===== config.mk =====
export PLATFORM = ihp-sg13g2
export DESIGN_NAME = dram_port_arbiter_flat
export DESIGN_NICKNAME = d
export VERILOG_FILES = /design/src/rtl/dram_port_arbiter_if.sv /design/src/rtl/dram_port_arbiter.sv /design/src/flat_wrapper.sv
export SDC_FILE = /design/constraint.sdc
export NUM_CORES = 1
export LEC_CHECK = 0
export ABC_AREA = 1
export CAP_MARGIN = 0
export CELL_PAD_IN_SITES_DETAIL_PLACEMENT = 0
export CELL_PAD_IN_SITES_GLOBAL_PLACEMENT = 2
export CORE_MARGIN = 30
export CORE_UTILIZATION = 38
export DETAILED_ROUTE_END_ITERATION = 10
export DONT_BUFFER_PORTS = 1
export GPL_ROUTABILITY_DRIVEN = 0
export PLACE_DENSITY = 0.86
export SLEW_MARGIN = 20
export SYNTH_ARGS = -nofsm -noshare
export SYNTH_HDL_FRONTEND = slang
export SYNTH_SLANG_ARGS = --single-unit

===== constraint.sdc =====
create_clock -name i_clk -period 1.16 [get_ports i_clk]
set_input_delay 0.116 -clock i_clk [delete_from_list [all_inputs] [get_ports i_clk]]
set_output_delay 0.116 -clock i_clk [all_outputs]
set_load 0.005 [all_outputs]

===== src/rtl/dram_port_arbiter_if.sv =====
// Bundle of the two requester ports and the memory port around dram_port_arbiter.
// The slave modport is the arbiter's view; master is the environment (requesters plus memory).
interface dram_port_arbiter_if #(
  parameter int unsigned ADDRESS_SIZE = 32,
  parameter int unsigned WORD_SIZE    = 32
);
  logic                    r0_enable;
  logic                    r0_read_not_write;
  logic [ADDRESS_SIZE-1:0] r0_address;
  logic [WORD_SIZE-1:0]    r0_wdata;
  logic [WORD_SIZE-1:0]    r0_rdata;
  logic                    r0_ready;

  logic                    r1_enable;
  logic                    r1_read_not_write;
  logic [ADDRESS_SIZE-1:0] r1_address;
  logic [WORD_SIZE-1:0]    r1_wdata;
  logic [WORD_SIZE-1:0]    r1_rdata;
  logic                    r1_ready;

  logic                    mem_enable;
  logic                    mem_read_not_write;
  logic [ADDRESS_SIZE-1:0] mem_address;
  logic [WORD_SIZE-1:0]    mem_wdata;
  logic [WORD_SIZE-1:0]    mem_rdata;
  logic                    mem_ready;

  modport slave (
    input  r0_enable, r0_read_not_write, r0_address, r0_wdata,
    output r0_rdata, r0_ready,
    input  r1_enable, r1_read_not_write, r1_address, r1_wdata,
    output r1_rdata, r1_ready,
    output mem_enable, mem_read_not_write, mem_address, mem_wdata,
    input  mem_rdata, mem_ready
  );

  modport master (
    output r0_enable, r0_read_not_write, r0_address, r0_wdata,
    input  r0_rdata, r0_ready,
    output r1_enable, r1_read_not_write, r1_address, r1_wdata,
    input  r1_rdata, r1_ready,
    input  mem_enable, mem_read_not_write, mem_address, mem_wdata,
    output mem_rdata, mem_ready
  );
endinterface


===== src/rtl/dram_port_arbiter.sv =====
// Round-robin arbiter sharing one data-memory port between the DLX data port (R0) and a
// debug/loader master (R1); each access waits for MEM_READY or aborts after a timeout.
module dram_port_arbiter #(
  parameter int unsigned ADDRESS_SIZE   = 32,
  parameter int unsigned WORD_SIZE      = 32,
  parameter int unsigned TIMEOUT_CYCLES = 16
) (
  input  logic                i_clk,
  input  logic                i_rst_n,
  dram_port_arbiter_if.slave  bus,
  output logic [1:0]          o_grant,
  output logic                o_err
);

  localparam int unsigned CNT_W = $clog2(TIMEOUT_CYCLES + 1);
  localparam logic [CNT_W-1:0] CNT_LAST = CNT_W'(TIMEOUT_CYCLES - 1);

  typedef enum logic [1:0] {StIdle, StAccess, StDone} state_e;

  state_e                  r_state;
  logic                    r_last_grant;  // 0 = R0 served last, 1 = R1 served last
  logic                    r_owner;
  logic [CNT_W-1:0]        r_cnt;
  logic [1:0]              r_grant;
  logic                    r_err;
  logic                    r_ready0;
  logic                    r_ready1;
  logic [WORD_SIZE-1:0]    r_rdata0;
  logic [WORD_SIZE-1:0]    r_rdata1;
  logic                    r_mem_enable;
  logic                    r_mem_rnw;
  logic [ADDRESS_SIZE-1:0] r_mem_address;
  logic [WORD_SIZE-1:0]    r_mem_wdata;

  logic w_any_req;
  logic w_pick_r1;

  assign w_any_req = bus.r0_enable | bus.r1_enable;
  // R1 wins when it is the only requester, or on a tie when R0 was served last.
  assign w_pick_r1 = bus.r1_enable & (~bus.r0_enable | ~r_last_grant);

  always_ff @(posedge i_clk or negedge i_rst_n) begin
    if (!i_rst_n) begin
      r_state       <= StIdle;
      r_last_grant  <= 1'b1;
      r_owner       <= 1'b0;
      r_cnt         <= '0;
      r_grant       <= 2'b00;
      r_err         <= 1'b0;
      r_ready0      <= 1'b0;
      r_ready1      <= 1'b0;
      r_rdata0      <= '0;
      r_rdata1      <= '0;
      r_mem_enable  <= 1'b0;
      r_mem_rnw     <= 1'b0;
      r_mem_address <= '0;
      r_mem_wdata   <= '0;
    end else begin
      unique case (r_state)
        StIdle: begin
          if (w_any_req) begin
            r_owner       <= w_pick_r1;
            r_grant       <= w_pick_r1 ? 2'b10 : 2'b01;
            r_mem_enable  <= 1'b1;
            r_mem_rnw     <= w_pick_r1 ? bus.r1_read_not_write : bus.r0_read_not_write;
            r_mem_address <= w_pick_r1 ? bus.r1_address : bus.r0_address;
            r_mem_wdata   <= w_pick_r1 ? bus.r1_wdata : bus.r0_wdata;
            r_cnt         <= '0;
            r_state       <= StAccess;
          end
        end
        StAccess: begin
          // Completion takes priority over a timeout landing on the same cycle.
          if (bus.mem_ready) begin
            if (r_mem_rnw) begin
              if (r_owner) r_rdata1 <= bus.mem_rdata;
              else         r_rdata0 <= bus.mem_rdata;
            end
            r_mem_enable <= 1'b0;
            r_ready0     <= ~r_owner;
            r_ready1     <= r_owner;
            r_state      <= StDone;
          end else if (r_cnt == CNT_LAST) begin
            r_mem_enable <= 1'b0;
            r_err        <= 1'b1;
            r_ready0     <= ~r_owner;
            r_ready1     <= r_owner;
            r_state      <= StDone;
          end else begin
            r_cnt <= r_cnt + 1'b1;
          end
        end
        StDone: begin
          r_ready0     <= 1'b0;
          r_ready1     <= 1'b0;
          r_err        <= 1'b0;
          r_grant      <= 2'b00;
          r_last_grant <= r_owner;
          r_state      <= StIdle;
        end
        default: r_state <= StIdle;
      endcase
    end
  end

  assign bus.r0_rdata           = r_rdata0;
  assign bus.r0_ready           = r_ready0;
  assign bus.r1_rdata           = r_rdata1;
  assign bus.r1_ready           = r_ready1;
  assign bus.mem_enable         = r_mem_enable;
  assign bus.mem_read_not_write = r_mem_rnw;
  assign bus.mem_address        = r_mem_address;
  assign bus.mem_wdata          = r_mem_wdata;
  assign o_grant                = r_grant;
  assign o_err                  = r_err;

endmodule


===== src/flat_wrapper.sv =====
// flat-port wrapper written by rule: the top's interface ports become plain ports
module dram_port_arbiter_flat 
#(
  parameter int unsigned ADDRESS_SIZE   = 32,
  parameter int unsigned WORD_SIZE      = 32,
  parameter int unsigned TIMEOUT_CYCLES = 16
)
  (i_clk, i_rst_n, o_grant, o_err, bus_r0_enable, bus_r0_read_not_write, bus_r0_address, bus_r0_wdata, bus_r0_rdata, bus_r0_ready, bus_r1_enable, bus_r1_read_not_write, bus_r1_address, bus_r1_wdata, bus_r1_rdata, bus_r1_ready, bus_mem_enable, bus_mem_read_not_write, bus_mem_address, bus_mem_wdata, bus_mem_rdata, bus_mem_ready);
  dram_port_arbiter_if #(.ADDRESS_SIZE(ADDRESS_SIZE), .WORD_SIZE(WORD_SIZE)) bus_i ();
  input  logic i_clk;
  input  logic i_rst_n;
  output logic [1:0] o_grant;
  output logic o_err;
  input wire logic [$bits(bus_i.r0_enable)-1:0] bus_r0_enable;
  input wire logic [$bits(bus_i.r0_read_not_write)-1:0] bus_r0_read_not_write;
  input wire logic [$bits(bus_i.r0_address)-1:0] bus_r0_address;
  input wire logic [$bits(bus_i.r0_wdata)-1:0] bus_r0_wdata;
  output wire logic [$bits(bus_i.r0_rdata)-1:0] bus_r0_rdata;
  output wire logic [$bits(bus_i.r0_ready)-1:0] bus_r0_ready;
  input wire logic [$bits(bus_i.r1_enable)-1:0] bus_r1_enable;
  input wire logic [$bits(bus_i.r1_read_not_write)-1:0] bus_r1_read_not_write;
  input wire logic [$bits(bus_i.r1_address)-1:0] bus_r1_address;
  input wire logic [$bits(bus_i.r1_wdata)-1:0] bus_r1_wdata;
  output wire logic [$bits(bus_i.r1_rdata)-1:0] bus_r1_rdata;
  output wire logic [$bits(bus_i.r1_ready)-1:0] bus_r1_ready;
  output wire logic [$bits(bus_i.mem_enable)-1:0] bus_mem_enable;
  output wire logic [$bits(bus_i.mem_read_not_write)-1:0] bus_mem_read_not_write;
  output wire logic [$bits(bus_i.mem_address)-1:0] bus_mem_address;
  output wire logic [$bits(bus_i.mem_wdata)-1:0] bus_mem_wdata;
  input wire logic [$bits(bus_i.mem_rdata)-1:0] bus_mem_rdata;
  input wire logic [$bits(bus_i.mem_ready)-1:0] bus_mem_ready;
  assign bus_i.r0_enable = bus_r0_enable;
  assign bus_i.r0_read_not_write = bus_r0_read_not_write;
  assign bus_i.r0_address = bus_r0_address;
  assign bus_i.r0_wdata = bus_r0_wdata;
  assign bus_r0_rdata = bus_i.r0_rdata;
  assign bus_r0_ready = bus_i.r0_ready;
  assign bus_i.r1_enable = bus_r1_enable;
  assign bus_i.r1_read_not_write = bus_r1_read_not_write;
  assign bus_i.r1_address = bus_r1_address;
  assign bus_i.r1_wdata = bus_r1_wdata;
  assign bus_r1_rdata = bus_i.r1_rdata;
  assign bus_r1_ready = bus_i.r1_ready;
  assign bus_mem_enable = bus_i.mem_enable;
  assign bus_mem_read_not_write = bus_i.mem_read_not_write;
  assign bus_mem_address = bus_i.mem_address;
  assign bus_mem_wdata = bus_i.mem_wdata;
  assign bus_i.mem_rdata = bus_mem_rdata;
  assign bus_i.mem_ready = bus_mem_ready;
  dram_port_arbiter #(.ADDRESS_SIZE(ADDRESS_SIZE), .WORD_SIZE(WORD_SIZE), .TIMEOUT_CYCLES(TIMEOUT_CYCLES)) u_core (.i_clk(i_clk), .i_rst_n(i_rst_n), .bus(bus_i), .o_grant(o_grant), .o_err(o_err));
endmodule

===== ihp-sg13g2_excerpts/config.mk =====
# Some lines of ihp-sg13g2/config.mk
# The design's config.mk overrides what is set with ?=.
export DONT_USE_CELLS += \
sg13g2_lgcp_1 \
sg13g2_sighold \
sg13g2_slgcp_1 \
sg13g2_dfrbp_2
export MIN_ROUTING_LAYER    ?= Metal2
export MAX_ROUTING_LAYER    ?= Metal5

===== ihp-sg13g2_excerpts/tech.lef =====
# Some lines of ihp-sg13g2/lef/sg13g2_tech.lef
LAYER Metal1
  TYPE ROUTING ;
  DIRECTION HORIZONTAL ;
  PITCH 0.42 ;
  WIDTH 0.16 ;
END Metal1
LAYER Metal2
  TYPE ROUTING ;
  DIRECTION VERTICAL ;
  PITCH 0.48 ;
  WIDTH 0.20 ;
END Metal2
LAYER Metal3
  TYPE ROUTING ;
  DIRECTION HORIZONTAL ;
  PITCH 0.42 ;
  WIDTH 0.20 ;
END Metal3
LAYER Metal4
  TYPE ROUTING ;
  DIRECTION VERTICAL ;
  PITCH 0.48 ;
  WIDTH 0.20 ;
END Metal4
LAYER Metal5
  TYPE ROUTING ;
  DIRECTION HORIZONTAL ;
  PITCH 0.42 ;
  WIDTH 0.20 ;
END Metal5
# Some lines of ihp-sg13g2/lef/sg13g2_stdcell.lef
SITE CoreSite
  CLASS CORE ;
  SIZE 0.48 BY 3.78 ;
END CoreSite

===== ihp-sg13g2_excerpts/setRC.tcl =====
# Some lines of ihp-sg13g2/setRC.tcl
# kohm/um and pF/um, for estimates until the routed wires are extracted.
set_layer_rc -layer Metal2 -resistance 2.53519E-03 -capacitance 1.69121E-04
set_layer_rc -layer Metal3 -resistance 1.54329E-03 -capacitance 1.82832E-04
set_layer_rc -layer Metal4 -resistance 6.31424E-04 -capacitance 1.66454E-04
set_layer_rc -layer Metal5 -resistance 6.84051E-04 -capacitance 8.57431E-05
set_wire_rc -signal -resistance 2.07259E-03 -capacitance 1.73072E-04
set_wire_rc -clock -resistance 2.48603E-03 -capacitance 1.44812E-04

===== ihp-sg13g2_excerpts/cells.lib =====
/* Parts of the Liberty data used for synthesis and timing (excerpt, values as in the source). It
   holds, for a selection of cell families, the type with the most total area after synthesis (run
   1). Some cells of the worst setup path after layout (run 1) are included. Some of that path's
   arcs have their delay table, in full. Where several tables fit an arc's edges, the slowest sets
   its delay; tables that set no delay on this path are left out. Other cells, attributes and tables
   are omitted. */
/* ihp-sg13g2/lib/sg13g2_stdcell_typ_1p20V_25C.lib */
library (sg13g2_stdcell_typ_1p20V_25C) {
  delay_model : table_lookup;
  capacitive_load_unit (1,pf);
  leakage_power_unit : "1pW";
  time_unit : "1ns";
  voltage_unit : "1V";
  nom_temperature : 25;
  nom_voltage : 1.2;
  operating_conditions (sg13g2_stdcell_typ_1p20V_25C) {
    process : 1;
    temperature : 25;
    voltage : 1.2;
  }
  lu_table_template (TIMING_DELAY_7x7ds1) {
    variable_1 : input_net_transition;
    variable_2 : total_output_net_capacitance;
  }
  cell (sg13g2_a22oi_1) {
    area : 10.8486;
    pin (Y) {
      direction : "output";
      function : "!((A1*A2)+(B1*B2))";
      timing () {
        related_pin : "A2";
        timing_sense : negative_unate;
        timing_type : combinational;
        when : "(A1 * B1)";
        cell_rise (TIMING_DELAY_7x7ds1) {
          index_1 ("0.0186, 0.0966, 0.174, 0.3294, 0.6408, 1.263, 2.5074");
          index_2 ("0.001, 0.0234, 0.039, 0.0648, 0.108, 0.18, 0.3");
          values ( \
            "0.0613914, 0.19217, 0.281642, 0.430346, 0.678371, 1.09188, 1.78201", \
            "0.0914372, 0.225951, 0.315976, 0.46448, 0.713476, 1.12657, 1.81727", \
            "0.110246, 0.254308, 0.345001, 0.493732, 0.742196, 1.15669, 1.84546", \
            "0.135567, 0.304329, 0.400462, 0.552075, 0.801306, 1.21529, 1.90483", \
            "0.166234, 0.383976, 0.495571, 0.660718, 0.918833, 1.33579, 2.02576", \
            "0.19977, 0.497113, 0.636707, 0.833165, 1.12242, 1.56313, 2.26241", \
            "0.24372, 0.647254, 0.836079, 1.09066, 1.4424, 1.95054, 2.70573" \
          );
        }
      }
    }
    pin (A1) {
      direction : "input";
      capacitance : 0.00310361;
    }
    pin (A2) {
      direction : "input";
      capacitance : 0.00309569;
    }
    pin (B1) {
      direction : "input";
      capacitance : 0.00303787;
    }
    pin (B2) {
      direction : "input";
      capacitance : 0.00301539;
    }
  }
  cell (sg13g2_buf_2) {
    area : 9.072;
    pin (X) {
      direction : "output";
      function : "A";
      timing () {
        related_pin : "A";
        timing_sense : positive_unate;
        timing_type : combinational;
        cell_fall (TIMING_DELAY_7x7ds1) {
          index_1 ("0.0186, 0.0966, 0.174, 0.3294, 0.6408, 1.263, 2.5074");
          index_2 ("0.001, 0.0468, 0.078, 0.1296, 0.216, 0.36, 0.6");
          values ( \
            "0.0610477, 0.122568, 0.157706, 0.215185, 0.311077, 0.470558, 0.736255", \
            "0.0973287, 0.160149, 0.195372, 0.252816, 0.348678, 0.508213, 0.773823", \
            "0.121182, 0.185907, 0.221283, 0.278717, 0.374545, 0.533945, 0.799671", \
            "0.154834, 0.224317, 0.259635, 0.317004, 0.4127, 0.572011, 0.837483", \
            "0.200369, 0.278554, 0.314848, 0.371552, 0.466412, 0.625818, 0.890958", \
            "0.25536, 0.348347, 0.386094, 0.442896, 0.537948, 0.696205, 0.961124", \
            "0.323575, 0.436744, 0.478766, 0.539276, 0.635419, 0.794093, 1.05872" \
          );
        }
      }
    }
    pin (A) {
      direction : "input";
      capacitance : 0.00261926;
    }
  }
  cell (sg13g2_dfrbpq_1) {
    area : 48.9888;
    cell_leakage_power : 510.516;
    pin (Q) {
      direction : "output";
      function : "IQ";
      timing () {
        related_pin : "CLK";
        timing_sense : non_unate;
        timing_type : rising_edge;
        cell_fall (TIMING_DELAY_7x7ds1) {
          index_1 ("0.0186, 0.0966, 0.174, 0.3294, 0.6408, 1.263, 2.5074");
          index_2 ("0.001, 0.0234, 0.039, 0.0648, 0.108, 0.18, 0.3");
          values ( \
            "0.154285, 0.209118, 0.243731, 0.300859, 0.396453, 0.555453, 0.820278", \
            "0.191894, 0.246853, 0.281603, 0.338701, 0.434144, 0.593605, 0.857955", \
            "0.217177, 0.272107, 0.306819, 0.363899, 0.459339, 0.618299, 0.883161", \
            "0.253708, 0.308658, 0.343414, 0.400468, 0.495945, 0.654813, 0.919667", \
            "0.304544, 0.359502, 0.394272, 0.451322, 0.546755, 0.705678, 0.97054", \
            "0.373717, 0.428682, 0.463415, 0.520528, 0.615938, 0.774976, 1.03977", \
            "0.460282, 0.51517, 0.549932, 0.607023, 0.702482, 0.861511, 1.12629" \
          );
        }
      }
    }
    pin (CLK) {
      direction : "input";
      capacitance : 0.00276968;
    }
    pin (D) {
      direction : "input";
      capacitance : 0.00141962;
    }
    pin (RESET_B) {
      direction : "input";
      capacitance : 0.00508666;
    }
    ff (IQ,IQN) {
      clear : "RESET_B'";
      clocked_on : "CLK";
      next_state : "D";
    }
  }
  cell (sg13g2_nand2_1) {
    area : 7.2576;
    cell_leakage_power : 81.2456;
    pin (Y) {
      direction : "output";
      function : "!(A*B)";
    }
    pin (A) {
      direction : "input";
      capacitance : 0.00288593;
    }
    pin (B) {
      direction : "input";
      capacitance : 0.00297812;
    }
  }
  cell (sg13g2_o21ai_1) {
    area : 9.072;
    cell_leakage_power : 126.64;
    pin (Y) {
      direction : "output";
      function : "!((A1+A2)*B1)";
    }
    pin (A1) {
      direction : "input";
      capacitance : 0.00337155;
    }
    pin (A2) {
      direction : "input";
      capacitance : 0.0033406;
    }
    pin (B1) {
      direction : "input";
      capacitance : 0.00320963;
    }
  }
}

The excerpt's cells in the synthesized netlist (run 1)
{"cell": "dfrbpq_1", "count": 144, "area_um2": 7054.4}
{"cell": "nand2_1", "count": 210, "area_um2": 1524.1}
{"cell": "o21ai_1", "count": 91, "area_um2": 825.6}
{"cell": "a22oi_1", "count": 20, "area_um2": 217.0}
{"cell": "buf_2", "count": 6, "area_um2": 54.4}
{"cell": "types not in the excerpt (18)", "count": 181, "area_um2": 1789.0}
{"cell": "all cells", "count": 652, "area_um2": 11464.4}

Slew, load and delay along the final worst setup path (run 1)
Loads are pin plus wire capacitance. Wire resistance can move a delay away from a plain table lookup.
{"block": "layout_launch", "path_type": "register to register", "launch_clock_arrival_ns": 0.3617}
{"cell": "dfrbpq_1", "arc": "CLK -> Q", "edge_in_out": "rise -> fall", "wire_delay_in_ns": 0.0000, "in_slew_ns": 0.0242, "fanout": 2, "output_load_pF": 0.0147, "arc_delay_ns": 0.1905}
{"cell": "nor2_1", "arc": "A -> Y", "edge_in_out": "fall -> rise", "wire_delay_in_ns": 0.0000, "in_slew_ns": 0.0531, "fanout": 1, "output_load_pF": 0.0061, "arc_delay_ns": 0.0831}
{"cell": "o21ai_1", "arc": "B1 -> Y", "edge_in_out": "rise -> fall", "wire_delay_in_ns": 0.0001, "in_slew_ns": 0.0700, "fanout": 4, "output_load_pF": 0.0241, "arc_delay_ns": 0.1542}
{"cell": "buf_2", "arc": "A -> X", "edge_in_out": "fall -> fall", "wire_delay_in_ns": 0.0005, "in_slew_ns": 0.1524, "fanout": 4, "output_load_pF": 0.0207, "arc_delay_ns": 0.1420}
{"cell": "buf_8", "arc": "A -> X", "edge_in_out": "fall -> fall", "wire_delay_in_ns": 0.0003, "in_slew_ns": 0.0470, "fanout": 7, "output_load_pF": 0.0406, "arc_delay_ns": 0.0902}
{"cell": "buf_2", "arc": "A -> X", "edge_in_out": "fall -> fall", "wire_delay_in_ns": 0.0005, "in_slew_ns": 0.0305, "fanout": 6, "output_load_pF": 0.0282, "arc_delay_ns": 0.1030}
{"cell": "a22oi_1", "arc": "A2 -> Y", "edge_in_out": "fall -> rise", "wire_delay_in_ns": 0.0002, "in_slew_ns": 0.0551, "fanout": 1, "output_load_pF": 0.0124, "arc_delay_ns": 0.1428}
{"cell": "o21ai_1", "arc": "B1 -> Y", "edge_in_out": "rise -> fall", "wire_delay_in_ns": 0.0002, "in_slew_ns": 0.1404, "fanout": 1, "output_load_pF": 0.0043, "arc_delay_ns": 0.0762}
{"block": "layout_path_end", "arrival_ns": 1.3455, "t_required_ns": 1.4008, "path_slack_ns": 0.0553}

==> flow_metrics.tcl, run 1 <==
set metrics [dict create \
    routed-wl-metal3_um 17150 \
    multi_input_logic_area_um2 3340 \
    min_to "u_core.bus.r0_ready" \
    combinational_cell_fraction_of_total_power 0.166 \
    minimum_period_implied_by_the_final_worst_setup_slack_ns 1.105 \
    clock_transition_time_at_the_flip_flop_clock_pins_of_the_worst_setup_and_hold_paths_ns 0.03 \
    pwr-share-seq 0.545 \
    max_fanout_violation_count 7 \
    power.clock.fraction 0.289 \
    yosys_warnings 1 \
    drc_errors 0 \
    crit_type "register to register" \
    fin_crit_sh 0.9523 \
    outcome "complete, but fails checks" \
    route.vias.total 5825 \
    source_of_the_worst_hold_timing_path "bus_mem_ready" \
    netlist_top_cells_area "sg13g2_dfrbpq_1 (62%), sg13g2_nand2_1 (13%), sg13g2_o21ai_1 (7.2%)" \
    timing.reg2reg.setup_slack_ns 0.06 \
    synth.lib_cells_used.distinct 23 \
    vdd_ir_drop_max_uv 13090 \
    drv_cap 0 \
    max_clock_freq_ghz 0.9052 \
    grt_setup_unrepaired "true" \
    area.sequential_um2 7056 \
    h_tree_lvls 5 \
    worst-r2r-cell-count 7 \
    final_setup_violating_endpoints 0 \
    route.detailed.vias_per_inst 6.290 \
    final-hold-violation-count 0 \
    antenna_violations_before_repair 0 \
    synthesis.area_per_instance_um2 17.58 \
    tritoncts "built" \
    core_area_um2 29470 \
    dr_wl_metal4_um 1734 \
    clock-root-buffer "sg13g2_buf_8" \
    min_delay_path_depth 4 \
    clock_sink_count 144 \
    cts_made_buffers 49 \
    fraction_of_layout_cells_with_a_size_suffix_above_1 0.1145 \
    netlist_area_um2 11470 \
    drt_first_pass_iters 4 \
    sw_frac_of_total 0.2442 \
    drt-total-wl_um 37130 \
    launching_point_of_the_worst_reg2reg_path "u_core.r_state[1]" \
    syn_inst_count 652 \
    initial_core_util 0.3890 \
    critical_path.endpoint_type "register" \
    timing_worst_slew_pin_value_ns 0.6351 \
    ios 302 \
    global_route.usage.total 0.08296 \
    antenna_violating_nets_post_route 0 \
    wire_length_of_the_first_global_routing_pass_um 49260 \
    cp_data_required_time_ns 1.40 \
    initialDrtViolationCount 421 \
    power.density_cell_area_nw_per_um2 1272 \
    worstPathArrival_ns 1.35 \
    place_hpwl_um 24930 \
    die_area_um2 54620 \
    layout-area-overhead-vs-synth_pct 40.83 \
    p_int_w 0.01552 \
    largest_net_degree_at_the_start_of_global_routing 145 \
    clock-skew-final_ns 0.005514 \
    grt_pass1_vias 5752 \
    critPathLaunchType "register" \
    ff_to_ff_end "u_core.bus.mem_address[11]" \
    post_synthesis_sequential_area_ratio 0.6153 \
    fillCellCount 1464 \
    yosysTopAreaCellShare 0.6153 \
    max-clock-path-buffers 3 \
    worstSkewPairLatency_ns 0.37 \
    power_leakage_nw 1006 \
    routed_wire_length_per_instance_um 40.09 \
    worst-path-max-fanout 7 \
    finalMaxSlewViolations 0 \
    routedLengthmetal2_um 18250 \
    die_height_um 233.7 \
    num-nets-final 1079 \
    p_total_w 0.02054 \
    nWellTaps 0 \
    numPortBuffers 0 \
    synth_area_leader_cell "sg13g2_dfrbpq_1" \
    global_route.overflow_total 0 \
    synth-seq-cells 144 \
    std_cell_rows 45 \
    antenna_cells 0 \
    max-slew-margin-rel 0.7467 \
    switchingPower_w 0.005016 \
    mappedNetlistNets 819 \
    die_x_um 233.7 \
    hold_class "input port to register" \
    failed_checks "fanout limit" \
    totalNegativeSetupSlack_ns 0 \
]
synth_stat cells (all sizes together):
library cell	instances
a21o	2
nand2	217
nor2	9
buf	37
nor2b	2
inv	68
a22oi	20
nand2b	4
nand4	2
nor3	2
nand3	47
dfrbpq	144
o21ai	91
a21oi	7
stage by stage:
stage          instance area [um^2]  hold slack [ns]  instances  utilization  worst slack (ns)
2_1_floorplan                 11470           0.2130        652            -            0.2482
5_1_grt                       16150          0.03184        926       0.5478          -0.02235
4_1_cts                       15540          -0.1212        897       0.5273           0.01476
6_report                      16150          0.03940        926       0.5478           0.05530
3_3_place_gp                  11480           0.2310        679       0.3895           0.09041
3_5_place_dp                  11490           0.2311        680       0.3897          -0.01718
state kept, by name, indices dropped and copies added, names as in the netlist:
signal / count
u_core.o_grant: 2
u_core.bus.r1_rdata: 32
u_core.bus.mem_wdata: 32
u_core.bus.r1_ready: 1
u_core.r_cnt: 5
u_core.r_state: 2
u_core.r_owner: 1
u_core.bus.mem_enable: 1
u_core.r_last_grant: 1
u_core.bus.mem_address: 32
u_core.o_err: 1
u_core.bus.r0_rdata: 32
u_core.bus.r0_ready: 1
u_core.bus.mem_read_not_write: 1
worst max-delay path: stages, from the launching register on:
cell,delay (ns)
sg13g2_dfrbpq_1,0.19
sg13g2_nor2_1,0.08
sg13g2_o21ai_1,0.15
sg13g2_buf_2,0.14
sg13g2_buf_8,0.09
sg13g2_buf_2,0.10
sg13g2_a22oi_1,0.14
sg13g2_o21ai_1,0.08
cell usage in the layout (no fill, tap or decap):
cell,n
sg13g2_dfrbpq_2,1
sg13g2_nor2b_1,1
sg13g2_nand2_2,8
sg13g2_nand2_1,209
sg13g2_buf_2,17
sg13g2_nand3_1,47
sg13g2_o21ai_1,91
sg13g2_a21o_1,2
sg13g2_buf_4,9
sg13g2_buf_16,19
sg13g2_nor3_1,1
sg13g2_nor2b_2,1
sg13g2_nor3_2,1
sg13g2_inv_1,82
sg13g2_nor2_1,7
sg13g2_a21oi_1,7
sg13g2_dlygate4sd3_1,173
sg13g2_nand4_1,2
sg13g2_buf_8,46
sg13g2_dfrbpq_1,143
sg13g2_buf_1,31
sg13g2_a22oi_1,20
sg13g2_nor2_2,2
sg13g2_nand2b_1,4
sg13g2_inv_4,2
cells by family (layout without fill, tap and decap cells):
logic type             Yosys count  after routing  share of synthesized area
AOI/OAI and AO/OA              120            120                    0.09869
and+or+nand+nor                283            283                     0.1920
buffers and inverters          105            379                    0.09401
DFF                            144            144                     0.6153
power by group through the flow:
stage / clock network, W / registers [W] / logic, W
2_1_floorplan: 0 / 0.0104 / 0.00214
3_3_place_gp: 0 / 0.0113 / 0.00257
3_5_place_dp: 0 / 0.0113 / 0.00272
4_1_cts: 0.00597 / 0.0113 / 0.00304
5_1_grt: 0.00624 / 0.0114 / 0.00376
6_report: 0.00593 / 0.0112 / 0.00341
area by class of cell:
class                           count  share of cell area
Sequential cell                   144              0.4370
Timing Repair Buffer              246              0.2340
Multi-Input combinational cell    403              0.2069
Clock buffer                       49             0.09316
Inverter                           68             0.02360
Clock inverter                     16            0.005394
timing repair:
| action | in CTS | in global routing |
|---|---|---|
| endpoints found under the hold margin | 185 | 76 |
| setup endpoints to repair | 8 | 66 |
| setup buffers | 2 | 3 |
| gates cloned | 0 | 0 |
| gates resized for setup | 0 | 16 |
| pin swaps | 1 | 6 |
| hold buffers | 150 | 26 |
how the worst max path moves through the flow:
stage	start	to	slack, ns	cells after the start
global placement	u_core.r_state[1]	u_core.bus.mem_address[12]	0.09	7
CTS	u_core.r_state[0]	u_core.bus.mem_address[7]	0.01	7
floorplan	u_core.r_state[0]	u_core.bus.r0_rdata[0]	0.25	8
finish	u_core.r_state[1]	u_core.bus.mem_address[11]	0.06	7
global route	u_core.r_state[1]	u_core.bus.mem_address[11]	-0.02	7
detailed placement	u_core.r_state[0]	u_core.bus.r1_rdata[30]	-0.02	9
metal layers:
layer   vias up  GRT usage  part of all wire
Metal2     2839     0.1985              0.49
Metal4        0   0.003034             0.047
Metal3      233     0.1370              0.46
Metal1     2753          -                 -
Metal5        -          0                 0
(Power assumes the default switching activity.)
==> run 2, diff against run 1 <==
Settings changed: CORE_UTILIZATION 38 to 41, PLACE_DENSITY 0.86 to 0.92, SKIP_LAST_GASP from default to 1.
Clock period 1.16 ns to 1.4 ns, I/O delays scaled along.
==> run 2 against run 1 <==
Effect of this change: non-clock buffer count is 24 lower; die area is 5.5% lower; flip-flop and latch count stayed put; the flow finishes with violations (hold timing, fanout limit); global-route usage is 0.24 points higher; final cell count is 2.6% lower; sequential power is 17% lower.
==> flow_metrics.tcl, run 2 (synthesis results as in run 1) <==
set metrics [dict create \
    grtUsagemetal3 0.1550 \
    outcome "complete, but fails checks" \
    post_cts.resized_instances 0 \
    layout-area-overhead-vs-synth_pct 35.92 \
    antenna_violating_nets_post_route 0 \
    hold_class "input port to async pin" \
    critical-path-top-delay-family "simple AND/OR/NAND/NOR gates" \
    critical_path.endpoint_type "register" \
    die_area_um2 51630 \
    tritoncts "built" \
    p_int_w 0.01264 \
    top_usage_layer "Metal2" \
    area.sequential_um2 7054 \
    final-hold-violation-count 118 \
    finalMaxSlewViolations 0 \
    antenna_cells 0 \
    sw_frac_of_total 0.2444 \
    p_total_w 0.01673 \
    cp.depth 7 \
    layout_common_cells "sg13g2_nand2_1 (210), sg13g2_dlygate4sd3_1 (166), sg13g2_dfrbpq_1 (144)" \
    combinational_cell_fraction_of_total_power 0.153 \
    worstSkewPairLatency_ns 0.36 \
    worst-path-max-fanout 8 \
    clock-skew-final_ns 0.003697 \
    power.density_cell_area_nw_per_um2 1074 \
    max-clock-path-buffers 3 \
    clock-root-buffer "sg13g2_buf_8" \
    die_height_um 227.2 \
    max_clock_freq_ghz 0.7657 \
    gr-usage-metal4 0.003230 \
    critical_path_origin "u_core.r_state[1]" \
    failed_checks "hold timing, fanout limit" \
    routed_wire_length_per_instance_um 38.88 \
    power.clock.fraction 0.293 \
    launching_point_of_the_worst_reg2reg_path "u_core.r_state[1]" \
    max-slew-margin-rel 0.7271 \
    initial_core_util 0.4139 \
    largest_net_degree_at_the_start_of_global_routing 145 \
    slowest_stage "sg13g2_nor2_2" \
    global_route.usage.total 0.08541 \
    power_leakage_nw 920.3 \
    fillCellCount 1326 \
    pwr-share-seq 0.554 \
    route.vias.total 5728 \
    path_cells "nor2_1, o21ai_1, nor2_2, buf_2, buf_1, nand2_1, nand3_1" \
    dp.cells 671 \
    minimum_period_implied_by_the_final_worst_setup_slack_ns 1.306 \
    cts_made_buffers 49 \
    stdcell_count 902 \
    worst-r2r-cell-count 7 \
    final_setup_violating_endpoints 0 \
    critical_path.n_buffers_inverters 2 \
    wire_length_of_the_first_global_routing_pass_um 48060 \
    timing_worst_slew_pin_value_ns 0.6842 \
    most_frequent_standard_cell_in_the_layout_excluding_fill_and_tap_cells "sg13g2_nand2_1" \
    multi_input_logic_area_um2 3333 \
    critPathLaunchType "register" \
    cp_data_required_time_ns 1.64 \
    crit_path_to "u_core.bus.mem_address[28]" \
    place_hpwl_um 24150 \
    drc_errors 0 \
    num-nets-final 1055 \
    switchingPower_w 0.004089 \
    slowest_delay_ns 0.21 \
    global_route.overflow_total 0 \
    crit_type "register to register" \
    vdd_ir_drop_max_uv 12120 \
    timing.hold.ws_ns -0.1062 \
    nWellTaps 0 \
    max_fanout_violation_count 2 \
    core_area_um2 27700 \
    metal2_layer_usage_reported_by_global_route 0.1858 \
    ios 302 \
    clock_transition_time_at_the_flip_flop_clock_pins_of_the_worst_setup_and_hold_paths_ns 0.03 \
    fin_crit_sh 0.9329 \
    std_cell_rows 44 \
    antenna_violations_before_repair 0 \
    die_x_um 227.2 \
    numPortBuffers 0 \
    route.detailed.vias_per_inst 6.350 \
    grt_pass1_vias 5772 \
    worstPathArrival_ns 1.54 \
    clock_sink_count 144 \
    h_tree_lvls 5 \
    initialDrtViolationCount 515 \
    ff_to_ff_end "u_core.bus.mem_address[28]" \
    timing.reg2reg.setup_slack_ns 0.09 \
    drt-total-wl_um 35070 \
    drt_first_pass_iters 5 \
    fraction_of_layout_cells_with_a_size_suffix_above_1 0.08758 \
    drv_cap 0 \
]
run 2: cell types whose count changed in the layout (fill, tap and decap cells not counted), sizes merged:
| cell | delta |
|---|---|
| buf | -17 |
| dlygate4sd3 | -7 |
run 2: what timing repair did:
action,CTS,global route
hold endpoints to repair,181,43
hold buffers,148,18
setup buffers,0,0
run 2: final cells by class:
cell class	instances	area share
flip-flops and latches	144	0.4527
clock inverters	16	0.005589
multi-input cells	403	0.2139
clock buffers	49	0.09652
inverters	68	0.02445
repair buffers	222	0.2069
run 2: worst min-delay path by stage:
stage                                   from                          to  slack, ns  cells after the start
final                                i_rst_n     u_core.bus.mem_wdata[3]      -0.11                      0
after detailed placement  bus_r0_address[27]  u_core.bus.mem_address[27]       0.26                      2
after global placement      bus_r0_wdata[12]    u_core.bus.mem_wdata[12]       0.25                      2
after floorplan                      i_rst_n   u_core.bus.mem_address[0]       0.24                      0
after global routing                 i_rst_n     u_core.bus.mem_wdata[3]      -0.06                      0
after CTS                  bus_r0_address[8]   u_core.bus.mem_address[8]       -0.1                      2
run 2: power groups by stage:
stage               combinational, W  clock (W)  sequential, W
CTS                          0.00234    0.00494        0.00931
global placement             0.00195          0        0.00932
finish                       0.00256    0.00489        0.00927
floorplan                    0.00177          0        0.00865
global route                 0.00286    0.00515        0.00946
detailed placement           0.00211          0        0.00931
run 2: through the flow:
stage	TNS, ns	instance area, um^2	worst slack [ns]	util
after global routing	-0.004050	15580	-0.004050	0.5625
after global placement	0	11280	0.2220	0.4073
after floorplan	0	11470	0.4882	-
after CTS	0	15290	0.1492	0.5519
after detailed placement	0	11280	0.1572	0.4073
final	0	15580	0.09394	0.5625
run 2: routing by layer:
metal | vias to the layer above | wire length (um)
Metal1 | 2700 | -
Metal2 | 2788 | 15900
Metal3 | 236 | 17570
Metal4 | 4 | 1544
Metal5 | - | 55
==> run 3, diff against run 2 <==
Settings changed: CELL_PAD_IN_SITES_DETAIL_PLACEMENT 0 to default, CELL_PAD_IN_SITES_GLOBAL_PLACEMENT 2 to default, CORE_UTILIZATION 41 to 65, PLACE_DENSITY 0.92 to 0.91.
==> run 3 against run 2 <==
Effect of this change: the flow finishes with violations (hold timing, fanout limit, setup timing); clock skew grew 0.020 ns; critical path depth grew 1; non-clock buffer count grew 9; sequential share of layout area grew 1.5 points; register-to-register slack lost 0.099 ns; count of clock-buffer cells in the layout is the same; utilization grew 30 points; routed wire length grew 21%; worst hold slack lost 0.050 ns; highest routed layer unchanged.
==> flow_metrics.tcl, run 3 (synthesis results as in run 1) <==
set metrics [dict create \
    outcome "complete, but fails checks" \
    failed_checks "hold timing, fanout limit, setup timing" \
    crit_type "register to register" \
    routed_wire_length_per_instance_um 46.63 \
    antenna_violating_nets_post_route 0 \
    std_cell_rows 35 \
    fin_crit_sh 1.004 \
    dr_wl_metal4_um 4690 \
    fraction_of_layout_cells_with_a_size_suffix_above_1 0.09440 \
    clock-root-buffer "sg13g2_buf_4" \
    hold_class "input port to async pin" \
    grt_pass1_vias 6015 \
    totalNegativeSetupSlack_ns -0.005078 \
    power.density_cell_area_nw_per_um2 1021 \
    initial_core_util 0.6541 \
    power_leakage_nw 329.3 \
    timing.hold.ws_ns -0.1560 \
    antenna_cells 0 \
    critPathLaunchType "register" \
    layout_common_cells "sg13g2_nand2_1 (210), sg13g2_dlygate4sd3_1 (168), sg13g2_dfrbpq_1 (144)" \
    area.sequential_um2 7054 \
    timing_worst_slew_pin_value_ns 0.8506 \
    fillCellCount 424 \
    ios 302 \
    die_area_um2 37180 \
    most_frequent_standard_cell_in_the_layout_excluding_fill_and_tap_cells "sg13g2_nand2_1" \
    minimum_period_implied_by_the_final_worst_setup_slack_ns 1.405 \
    worstSkewPairLatency_ns 0.44 \
    cts_made_buffers 49 \
    drt_first_pass_iters 5 \
    num-nets-final 1064 \
    worst-path-max-fanout 8 \
    stdcell_count 911 \
    worst-r2r-cell-count 8 \
    drt-total-wl_um 42480 \
    worstPathArrival_ns 1.69 \
    h_tree_lvls 5 \
    multi_input_logic_area_um2 3337 \
    clock_transition_time_at_the_flip_flop_clock_pins_of_the_worst_setup_and_hold_paths_ns 0.05 \
    routedLengthmetal2_um 18190 \
    nWellTaps 0 \
    dp.cells 669 \
    layout-area-overhead-vs-synth_pct 31.49 \
    core_area_um2 17530 \
    clock_sink_count 144 \
    timing.final.ws_setup_ns -0.005078 \
    clock-skew-final_ns 0.02405 \
    drv_cap 0 \
    initialDrtViolationCount 865 \
    max-clock-path-buffers 3 \
    max_fanout_violation_count 4 \
    tritoncts "built" \
    die_x_um 192.8 \
    max_clock_freq_ghz 0.7117 \
    largest_net_degree_at_the_start_of_global_routing 145 \
    cp_data_required_time_ns 1.68 \
    place_hpwl_um 23450 \
    final-hold-violation-count 86 \
    global_route.usage.total 0.1374 \
    numPortBuffers 0 \
    route.vias.total 6573 \
    route.detailed.vias_per_inst 7.215 \
    wire_length_of_the_first_global_routing_pass_um 54230 \
    global_route.overflow_total 0 \
    max-slew-margin-rel 0.6608 \
    routed-wl-metal3_um 19120 \
    final_setup_violating_endpoints 1 \
    finalMaxSlewViolations 0 \
    vdd_ir_drop_max_uv 10920 \
    die_height_um 192.8 \
    antenna_violations_before_repair 0 \
    critical_path.endpoint_type "register" \
    topmost_layer_with_routed_signal_wires "Metal5" \
    drc_errors 0 \
]
run 3: cell types whose count changed in the layout (fill, tap and decap cells not counted), moves of 2 or more:
cell | before | now
sg13g2_buf_16 | 16 | 1
sg13g2_dlygate4sd3_1 | 166 | 168
sg13g2_buf_1 | 38 | 40
sg13g2_buf_4 | 3 | 37
sg13g2_buf_2 | 11 | 14
sg13g2_buf_8 | 37 | 20
run 3: area by class of cell:
cell class / instances / share of cell area
Clock buffer: 49 / 0.05681
Clock inverter: 16 / 0.005777
Inverter: 68 / 0.02539
Multi-Input combinational cell: 403 / 0.2213
Sequential cell: 144 / 0.4679
Timing Repair Buffer: 231 / 0.2228
run 3: routing by layer:
layer | GRT usage | vias to the layer above
Metal1 | - | 2714
Metal2 | 0.3269 | 3188
Metal3 | 0.2186 | 626
Metal5 | 0.002576 | -
Metal4 | 0.01448 | 45
run 3: through the flow:
step                total power [W]  instance area, um^2  worst slack [ns]  hold slack (ns)  utilization
finish                      0.01539                15080         -0.005078          -0.1560       0.8601
global route                0.01586                15080          -0.08114          -0.1010       0.8601
CTS                         0.01455                14640           0.07027          -0.1504       0.8350
detailed placement          0.01140                11270           0.08958           0.2562       0.6433
global placement            0.01116                11250            0.1636           0.2528       0.6420
floorplan                   0.01043                11470            0.4882           0.2370            -
run 3: final timing paths:
path,start,end,slack (ns)
worst max-delay path,u_core.r_state[1],u_core.bus.mem_wdata[0],-0.005
max in group asynchronous,i_rst_n,u_core.bus.mem_wdata[2],0.34
worst max register to register,u_core.r_state[1],u_core.bus.mem_wdata[0],-0.005
min in group i_clk,bus_r1_enable,u_core.bus.mem_wdata[6],0.10
worst min register to register,u_core.r_cnt[4],u_core.r_cnt[4],0.29
worst min-delay path,i_rst_n,u_core.bus.mem_wdata[22],-0.16
run 3: where the power goes:
part | internal, W | total (W) | switching, W
registers | 0.00807 | 0.00940 | 0.00133
logic | 0.00115 | 0.00294 | 0.00179
clock network | 0.00173 | 0.00305 | 0.00131
run 3: critical path: stages (launching register included):
cell and delay [ns]:
sg13g2_dfrbpq_1 0.21, sg13g2_nor2_1 0.08, sg13g2_o21ai_1 0.14, sg13g2_nor2_2 0.17
sg13g2_buf_8 0.13, sg13g2_buf_2 0.09, sg13g2_buf_1 0.18, sg13g2_a22oi_1 0.16
sg13g2_o21ai_1 0.10
run 3: timing repair:
item,CTS,global route
endpoints found under the setup margin,0,58
hold buffers,148,21
setup buffers,0,8
endpoints found under the hold margin,281,75
gates resized for setup,0,5
